===== src/rtl/ws2811_pkg.sv =====
// Shared types and constants for the WS2811 receiver.
//   rx_state_e : receiver FSM states
//   PIX_W      : bits per GRB pixel
//   BIT_TICKS, T0H, T1H : transmitter bit timing in clock cycles (bit period,
//                         high time of a "0", high time of a "1")
//   BC_W       : width of the per-pixel bit counter
package ws2811_pkg;

  typedef enum logic [1:0] {
    SYNC = 2'd0,
    IDLE = 2'd1,
    HIGH = 2'd2
  } rx_state_e;

  localparam int PIX_W     = 24;
  localparam int BIT_TICKS = 16;
  localparam int T0H       = 4;
  localparam int T1H       = 9;
  localparam int BC_W      = $clog2(PIX_W);

endpackage


===== src/rtl/ws2811_pulse_meas.sv =====
// Line front end for the WS2811 receiver: two-flop synchronizer, edge detect
// and a saturating timer that restarts on every line edge.
// Ports:
//   clk, rst_n : clock, asynchronous active-low reset
//   din        : raw serial line (asynchronous to clk)
//   din_s      : synchronized line level
//   rise, fall : single-cycle edge strobes of din_s
//   timer      : cycles since the last edge, minus one (saturating)
//   width      : cycles the current level has held before this one
//                (timer + 1, saturating); at a fall this is the pulse width
module ws2811_pulse_meas #(
  parameter int CW = 8
) (
  input  logic          clk,
  input  logic          rst_n,
  input  logic          din,
  output logic          din_s,
  output logic          rise,
  output logic          fall,
  output logic [CW-1:0] timer,
  output logic [CW-1:0] width
);

  logic          din_meta_q, din_meta_d;
  logic          din_s_q, din_s_d;
  logic          din_d_q, din_d_d;
  logic [CW-1:0] timer_q, timer_d;

  assign din_s = din_s_q;
  assign rise  = din_s_q & ~din_d_q;
  assign fall  = ~din_s_q & din_d_q;
  assign timer = timer_q;
  assign width = (timer_q == '1) ? timer_q : timer_q + CW'(1);

  always_comb begin
    din_meta_d = din;
    din_s_d    = din_meta_q;
    din_d_d    = din_s_q;
    timer_d    = timer_q;
    if (rise || fall) begin
      timer_d = '0;
    end else if (timer_q != '1) begin
      timer_d = timer_q + CW'(1);
    end
  end

  always_ff @(posedge clk or negedge rst_n) begin
    if (!rst_n) begin
      din_meta_q <= 1'b0;
      din_s_q    <= 1'b0;
      din_d_q    <= 1'b0;
      timer_q    <= '0;
    end else begin
      din_meta_q <= din_meta_d;
      din_s_q    <= din_s_d;
      din_d_q    <= din_d_d;
      timer_q    <= timer_d;
    end
  end

endmodule


===== src/rtl/ws2811_rx.sv =====
// WS2811 single-wire receiver: decodes high-pulse widths into bits, assembles
// 24-bit GRB pixels and detects the latch gap. With PASS=1 it behaves like an
// LED chip: keeps the first pixel of a frame and regenerates the rest on DOUT.
// Ports:
//   CLKIN, RESETN : clock, asynchronous active-low reset
//   DIN           : serial data in (asynchronous)
//   PIXEL         : last captured pixel {G,R,B}, first bit received in [23]
//   PIXEL_VALID   : one-cycle pulse when PIXEL updates
//   LATCH         : one-cycle pulse on a reset/latch gap
//   PIXCNT        : pixels decoded in the current frame (saturating)
//   DOUT          : regenerated stream (PASS=1), otherwise 0
//   ERR           : one-cycle pulse on any protocol error
//
// state | meaning
// ------+-----------------------------------------------------------
// SYNC  | after reset/error; waiting for TRESET low cycles, no decode
// IDLE  | line low between bits; watching for a rise or a latch gap
// HIGH  | measuring a high pulse; decides the bit at the fall
module ws2811_rx
  import ws2811_pkg::*;
#(
  parameter int TH_MIN = 2,
  parameter int T1_MIN = 7,
  parameter int TH_MAX = 15,
  parameter int TRESET = 64,
  parameter int PASS   = 1,
  parameter int CW     = 8
) (
  input  logic             CLKIN,
  input  logic             RESETN,
  input  logic             DIN,
  output logic [PIX_W-1:0] PIXEL,
  output logic             PIXEL_VALID,
  output logic             LATCH,
  output logic [7:0]       PIXCNT,
  output logic             DOUT,
  output logic             ERR
);

  localparam logic [CW-1:0]   TH_MIN_C = CW'(TH_MIN);
  localparam logic [CW-1:0]   T1_MIN_C = CW'(T1_MIN);
  localparam logic [CW-1:0]   TH_MAX_C = CW'(TH_MAX);
  localparam logic [CW-1:0]   TRESET_C = CW'(TRESET);
  localparam logic [BC_W-1:0] LAST_BIT = BC_W'(PIX_W - 1);

  logic          din_s, rise, fall;
  logic [CW-1:0] timer, width;

  ws2811_pulse_meas #(.CW(CW)) u_meas (
    .clk   (CLKIN),
    .rst_n (RESETN),
    .din   (DIN),
    .din_s (din_s),
    .rise  (rise),
    .fall  (fall),
    .timer (timer),
    .width (width)
  );

  rx_state_e        state_q, state_d;
  logic [PIX_W-1:0] shift_q, shift_d;
  logic [PIX_W-1:0] pixel_q, pixel_d;
  logic [BC_W-1:0]  bitcnt_q, bitcnt_d;
  logic [7:0]       pixcnt_q, pixcnt_d;
  logic             pv_q, pv_d;
  logic             latch_q, latch_d;
  logic             err_q, err_d;
  logic             fwd_q, fwd_d;
  logic             dout_q, dout_d;
  logic             bit_val;

  always_comb begin
    state_d  = state_q;
    shift_d  = shift_q;
    pixel_d  = pixel_q;
    bitcnt_d = bitcnt_q;
    // PIXCNT shows the frame total during the LATCH pulse, then clears.
    pixcnt_d = latch_q ? 8'd0 : pixcnt_q;
    pv_d     = 1'b0;
    latch_d  = 1'b0;
    err_d    = 1'b0;
    fwd_d    = fwd_q;
    bit_val  = (width >= T1_MIN_C);

    case (state_q)
      SYNC: begin
        if (!din_s && width >= TRESET_C) state_d = IDLE;
      end
      IDLE: begin
        if (rise) begin
          state_d = HIGH;
        end else if (!din_s && width == TRESET_C) begin
          // Equality keeps this to one LATCH per gap while the timer saturates.
          latch_d  = 1'b1;
          bitcnt_d = '0;
          shift_d  = '0;
          fwd_d    = 1'b0;
          if (bitcnt_q != '0) err_d = 1'b1;
        end
      end
      HIGH: begin
        if ((din_s && timer > TH_MAX_C) || (fall && width > TH_MAX_C)) begin
          err_d    = 1'b1;
          state_d  = SYNC;
          bitcnt_d = '0;
          shift_d  = '0;
          fwd_d    = 1'b0;
        end else if (fall) begin
          state_d = IDLE;
          if (width < TH_MIN_C) begin
            // Glitch: report it but keep the bits already collected.
            err_d = 1'b1;
            fwd_d = 1'b0;
          end else begin
            shift_d = {shift_q[PIX_W-2:0], bit_val};
            if (bitcnt_q == LAST_BIT) begin
              bitcnt_d = '0;
              pixcnt_d = (pixcnt_q == 8'hFF) ? pixcnt_q : pixcnt_q + 8'd1;
              if (PASS == 0 || !fwd_q) begin
                pixel_d = shift_d;
                pv_d    = 1'b1;
              end
              // Decision happens while the line is low, so forwarding never
              // starts in the middle of a pulse.
              if (PASS != 0) fwd_d = 1'b1;
            end else begin
              bitcnt_d = bitcnt_q + BC_W'(1);
            end
          end
        end
      end
      default: state_d = SYNC;
    endcase

    // Using fwd_d lets DOUT drop on the same cycle the forward flag clears.
    dout_d = (PASS != 0) ? (din_s & fwd_d) : 1'b0;
  end

  always_ff @(posedge CLKIN or negedge RESETN) begin
    if (!RESETN) begin
      state_q  <= SYNC;
      shift_q  <= '0;
      pixel_q  <= '0;
      bitcnt_q <= '0;
      pixcnt_q <= '0;
      pv_q     <= 1'b0;
      latch_q  <= 1'b0;
      err_q    <= 1'b0;
      fwd_q    <= 1'b0;
      dout_q   <= 1'b0;
    end else begin
      state_q  <= state_d;
      shift_q  <= shift_d;
      pixel_q  <= pixel_d;
      bitcnt_q <= bitcnt_d;
      pixcnt_q <= pixcnt_d;
      pv_q     <= pv_d;
      latch_q  <= latch_d;
      err_q    <= err_d;
      fwd_q    <= fwd_d;
      dout_q   <= dout_d;
    end
  end

  assign PIXEL       = pixel_q;
  assign PIXEL_VALID = pv_q;
  assign LATCH       = latch_q;
  assign PIXCNT      = pixcnt_q;
  assign DOUT        = dout_q;
  assign ERR         = err_q;

endmodule


===== config.mk =====
export PLATFORM = asap7
export DESIGN_NAME = ws2811_rx
export DESIGN_NICKNAME = d
export VERILOG_FILES = /design/src/rtl/ws2811_pkg.sv /design/src/rtl/ws2811_pulse_meas.sv /design/src/rtl/ws2811_rx.sv
export SDC_FILE = /design/constraint.sdc
export NUM_CORES = 1
export LEC_CHECK = 0
export ABC_AREA = 0
export BUFFER_PORTS_ARGS = -buffer_cell BUFx4_ASAP7_75t_R
export CAP_MARGIN = 20
export CORE_ASPECT_RATIO = 1.25
export CORE_UTILIZATION = 45
export CORNER = TC
export CTS_BUF_LIST = BUFx8_ASAP7_75t_R
export DETAILED_ROUTE_END_ITERATION = 12
export PLACE_DENSITY = 0.71
export SLEW_MARGIN = 25
export SYNTH_ARGS = -nofsm -noshare
export SYNTH_HDL_FRONTEND = slang
export SYNTH_SLANG_ARGS = --single-unit

===== constraint.sdc =====
# times in ps, capacitances in fF
create_clock -name CLKIN -period 480 [get_ports CLKIN]
set_clock_uncertainty 15 [all_clocks]
set_input_delay 48 -clock CLKIN [delete_from_list [all_inputs] [get_ports CLKIN]]
set_output_delay 48 -clock CLKIN [all_outputs]
set_load 1 [all_outputs]

=== After elaboration in Yosys (flattened, before gate mapping) ===
Index checks and enable logic that the tools add are counted.
W data, S select, Z words.

* Input port bits: 3
* Output and inout bits: 36
* Logic and storage cells: 109
* Register bits: 78

* Magnitude comparators: 5
* Equal/unequal tests: 14
* Reduce and logical (&&, ||, !) cells: 14
* $add $sub $neg: 3
* Bitwise logic cells: 8
* Muxes and demuxes: 51

{| class="wikitable"
|+ Operators by type and width
! kind !! count
|-
| $mux W23 || 5
|-
| $mux W8 || 10
|-
| $pmux W23 S2 || 1
|-
| $mux W5 || 6
|-
| $mux W1 || 21
|-
| $add A8 B1 Y8 const B || 2
|-
| $eq A8 B8 Y1 const B || 2
|-
| $gt A8 B4 Y1 const B || 2
|-
| $pmux W5 S2 || 1
|-
| $eq A8 B7 Y1 const B || 1
|-
| $ge A8 B3 Y1 const B || 1
|-
| $ge A8 B7 Y1 const B || 1
|-
| $lt A8 B2 Y1 const B || 1
|-
| $mux W2 || 4
|-
| $ne A8 B8 Y1 const B || 1
|-
| $ne A2 B2 Y1 const B || 3
|-
| $ne A3 B3 Y1 const B || 2
|-
| $ne A6 B6 Y1 const B || 1
|-
| $pmux W2 S3 || 1
|-
| $reduce_and A6 Y1 || 1
|-
| $add A5 B1 Y5 const B || 1
|-
| $eq A5 B5 Y1 const B || 1
|-
| $not A1 Y1 || 5
|-
| $reduce_and A5 Y1 || 1
|-
| other kinds (12) || 20
|}

=== Depth between registers and ports, before layout ===
* Word-level depth: 8
* Mapped depth: 9

=== By module ===
From an unflattened synthesis, not the netlist that was laid out.

* Cell total of the unflattened synthesis: 353
* Area, all modules: 54.996 sq um

{| class="wikitable"
|+ By module, submodules not included
! module !! cells an instance !! area an instance (sq um) !! times used !! seq. area each (sq um)
|-
| ws2811_rx || 296 || 46.714 || 1 || 25.398
|-
| ws2811_pulse_meas || 57 || 8.281 || 1 || 4.170
|}

=== Least setup slack after synthesis ===
OpenSTA, ideal clock, no wires.

* Path kind: reg-to-reg
* From: register u_meas.timer_q[2], in the netlist u_meas.timer[2]
* To: register shift_q[19]
* Path buffers: 3
* Cell stages (with the launch flop): 10
* Period minus slack after synthesis: 374.9 ps
* Arrival time: 333.0 ps
* Path slack: 105.1 ps
* Required time: 438.1 ps
* Cells stage by stage: DFFASRHQNx1 > BUFx6f > OR4x2 > OR3x2 > XOR2x2 > AO32x1 > OA21x2 > BUFx12f > BUFx12f > OAI22x1

* Word-level cells in the longest chain between the ends: 7
* Elaborated cells on any way between the ends: 17

{| class="wikitable"
|+ Ends and longest elaborated chain
! what !! line !! text
|-
| start: declaration || ws2811_pulse_meas.sv:27 || <nowiki>logic [CW-1:0] timer_q, timer_d;</nowiki>
|-
| start signal: assignment || ws2811_pulse_meas.sv:57 || <nowiki>timer_q <= timer_d;</nowiki>
|-
| $add A8 B1 Y8 / $eq A8 B8 Y1 (equally long branches) || ws2811_pulse_meas.sv:33 || <nowiki>assign width = (timer_q == '1) ? timer_q : timer_q + CW'(1);</nowiki>
|-
| $mux W8 || ws2811_pulse_meas.sv:33 ||
|-
| $gt A8 B4 Y1 || ws2811_rx.sv:102 || <nowiki>if ((din_s && timer > TH_MAX_C) || (fall && width > TH_MAX_C)) begin</nowiki>
|-
| $logic_and A1 B1 Y1 || ws2811_rx.sv:102 ||
|-
| $logic_or A1 B1 Y1 || ws2811_rx.sv:102 ||
|-
| $ne A3 B3 Y1 (no line) / $mux W23 (equally long branches) || n/a ||
|-
| $reduce_and A5 Y1 (no line) / $pmux W23 S2 (equally long branches) || n/a ||
|-
| end signal: assignment || ws2811_rx.sv:153 || <nowiki>shift_q <= shift_d;</nowiki>
|-
| end: declaration || ws2811_rx.sv:61 || <nowiki>logic [PIX_W-1:0] shift_q, shift_d;</nowiki>
|}

Parallel ways exist; a longest one is shown, timed or not.
A chain may end at the register's enable or synchronous reset.

=== Final worst setup path ===
* From: register u_meas.timer_q[2], in the netlist u_meas.timer[2]
* To: register shift_q[20]

Same word-level chain as after synthesis.

==> results.cfg <==
[status]
status = finished with violations
violations = hold timing

[cts]
h-tree-depth = 3
cts_resized = 0
clock_latency_ps = 54
clkTransAtPathRegs_ps = 17
clock_sinks = 78
cts_root_buffer = BUFx8
cts_setup_buffers = 0
numCtsBuffers = 9
clk_path_buf_depth = 2
cts_hold_buf = 1
cts_tree = built

[hold_path]
hold_class = input pin to asynchronous set/reset pin

[sta]
report.final.slew_viol_count = 0
rsz0062_at_grt = no
period_minus_slack_ps = 416.7
setup_viol = 0
max_freq_ghz = 2.400
setup_tns_ps = 0
fin_crit_sh_pct = 86.82
report.final.hold_viol_count = 2
timing.slew.headroom_pct = 30.49
hold_slack_ps = -1.207
tightest_slew_ps = 222.4

[floorplanning]
rows = 45
io_pins = 39
fp.dieW_microns = 11.81
initial_core_util_pct = 45.59
dieArea_sq_um = 168.4
dieHeight_microns = 14.26
core_area_sq_um = 118.8

[setup_path]
worstSetupPathType = flip-flop to flip-flop
r2r_setup_slack_ps = 63
arrival_ps = 432
path_max_fanout = 24
critPathMaxStageDelay_ps = 86
path_cells = OR4x2 -> OR3x2 -> XOR2x2 -> AO32x1 -> OA21x2 -> OAI22x1
critPathLaunchType = flip-flop
critPathRequiredTime_ps = 495
crit_path_end_kind = flip-flop
slowest_stage = DFFASRHQNx1

[yosys]
synth_comb_area_leader = compound AO/OA/AOI/OAI gates
netlist_instances = 334
yosysUniqueCellTypes = 35
ys_seq_area_share_pct = 54.62
ys.flop_type = DFFASRHQNx1
synth_compound_area_share_pct = 21.47
synth_area_sq_um = 54.14
synth-seq-cells = 78
yosysWarnings = 1
synth_xor_area_share_pct = 1.481
avgSynthCellArea_sq_um = 0.1621
synthSimpleGateAreaFrac_pct = 14.09
synth-async-reset-ratio_pct = 100.0
synthAdderAreaFrac_pct = 0

[drt]
highest_layer = M5
drt_iter0_drc = 121
dr_wl_m4_microns = 59
drc = 0
antenna_left = 0
vias = 3390
drt_wl_total_microns = 853
via_per_inst = 6.266
post_drt_wl_per_cell_microns = 1.577
firstDrtPassIters = 2
dr_wl_m3_microns = 451
wl_m2_microns = 314

[grt]
grt_pass1_vias = 3165
grt_usage_pct = 6.490
grt_pass1_wl_microns = 1444
grt_overflow = 0
grt_max_degree = 79

[final_layout]
seqCellArea_sq_um = 29.57
fill_cells = 629
antenna_cells = 0
nets = 450
drive_gt1_share_pct = 26.39
multi_input_area_sq_um = 20.05
synthToLayoutAreaGrowth_pct = 18.93

[power]
max-vdd-ir-drop_uv = 1840
finalPower_mw = 0.2708
p_leak_nw = 49.56
power.density_nw_per_um2 = 4206

[placed_design]
dp_hpwl_microns = 593.1
gp_congestion = 0.5157
portBuffers = 38

[flow_run]
max_cap_violations = 0
[cells in the mapped netlist (all sizes together) (5+ instances only)]
master | number | area share, %
DFFASRHQN | 78 | 55
AND4 | 6 | 1.1
AO21 | 13 | 2.1
OA21 | 31 | 5.8
AND2 | 7 | 1.1
INV | 53 | 4.3
OAI22 | 26 | 7.0
AND3 | 5 | 0.81
NOR2 | 9 | 1.5
NAND2 | 31 | 5.0
BUF | 18 | 4.0
OR3 | 7 | 1.2
OAI21 | 10 | 2.2
OR4 | 6 | 1.2
OA211 | 10 | 2.2
[layout make-up]
type	count	area share (%)
tie cells	78	5.299
repair buffers	43	6.771
well taps	90	4.076
multi-input cells	184	31.14
clock buffers	9	2.446
clock inverters	6	0.7246
inverters	53	3.623
flip-flops and latches	78	45.92
[kinds of logic (layout without fill, tap and decap cells)]
| kind of cell | count (synthesis) | after routing |
|---|---|---|
| compound gates | 98 | 98 |
| simple gates | 81 | 81 |
| flops | 78 | 78 |
| buf+inv | 71 | 111 |
| xor+xnor | 5 | 5 |
| other cells | 1 | 78 |
[state kept, by name, summed over array words and instances, names as in the netlist]
name / cells
PIXEL_VALID: 1
u_meas.din_d_q: 1
fwd_q: 1
DOUT: 1
LATCH: 1
u_meas.timer: 8
shift_q: 23
state_q: 2
u_meas.din_meta_q: 1
ERR: 1
PIXCNT: 8
PIXEL: 24
u_meas.din_s: 1
bitcnt_q: 5
[stage by stage]
stage / hold slack [ps] / util, % / worst slack [ps] / cell area [sq um] / cells
after floorplan: 11.84 / - / 105.1 / 57.50 / 411
after global placement: 32.19 / 52.44 / 77.47 / 62.27 / 525
after detailed placement: 33.97 / 52.44 / 69.15 / 62.27 / 525
after CTS: 2.598 / 54.22 / 65.94 / 64.39 / 541
after global routing: 1.761 / 54.22 / 53.14 / 64.39 / 541
final: -1.207 / 54.22 / 63.27 / 64.39 / 541
[final timing paths]
path / startpoint / to / depth (start not counted)
max: u_meas.timer[2] / shift_q[20] / 6
max in group asynchronous: RESETN / fwd_q / 1
min in group CLKIN: DIN / u_meas.din_meta_q / 2
min: RESETN / PIXEL[9] / 1
max reg2reg: u_meas.timer[2] / shift_q[20] / 6
min reg2reg: u_meas.din_meta_q / u_meas.din_s / 1
[layout by cell type, fill, tap and decap left out, drive strengths merged]
master / n
AND2: 7
AND3: 5
AND4: 6
AND5: 1
AO21: 13
AO211: 1
AO32: 1
AO33: 1
AOI21: 3
AOI211: 2
BUF: 52
DFFASRHQN: 78
INV: 59
NAND2: 31
NAND3: 1
NOR2: 9
NOR3: 2
OA21: 31
OA211: 10
OAI21: 10
OAI22: 26
OR2: 3
OR3: 7
OR4: 6
OR5: 3
TIEHI: 78
XNOR2: 3
XOR2: 2
[layer usage]
| layer | global-route usage [%] | vias up |
|---|---|---|
| M1 | - | 1273 |
| M7 | 0 | - |
| M3 | 13.20 | 144 |
| M2 | 13.96 | 1938 |
| M4 | 2.098 | 35 |
| M5 | 2.575 | 0 |
| M6 | 0 | 0 |
[power by group]
part	switching, mW	total (mW)	internal, mW
Sequential	0.00197	0.110	0.108
Combinational	0.0150	0.0219	0.00686
Clock	0.0698	0.139	0.0688
Total	0.0868	0.271	0.184
[critical path: cells and delay by family (launching register included)]
kind,cells,cell delay [ps]
xor gates and xnor gates,1,34
AOI/OAI and AO/OA,3,137
DFF,1,86
and+or+nand+nor,2,113
Note: power is estimated with default switching activity, not from simulation.
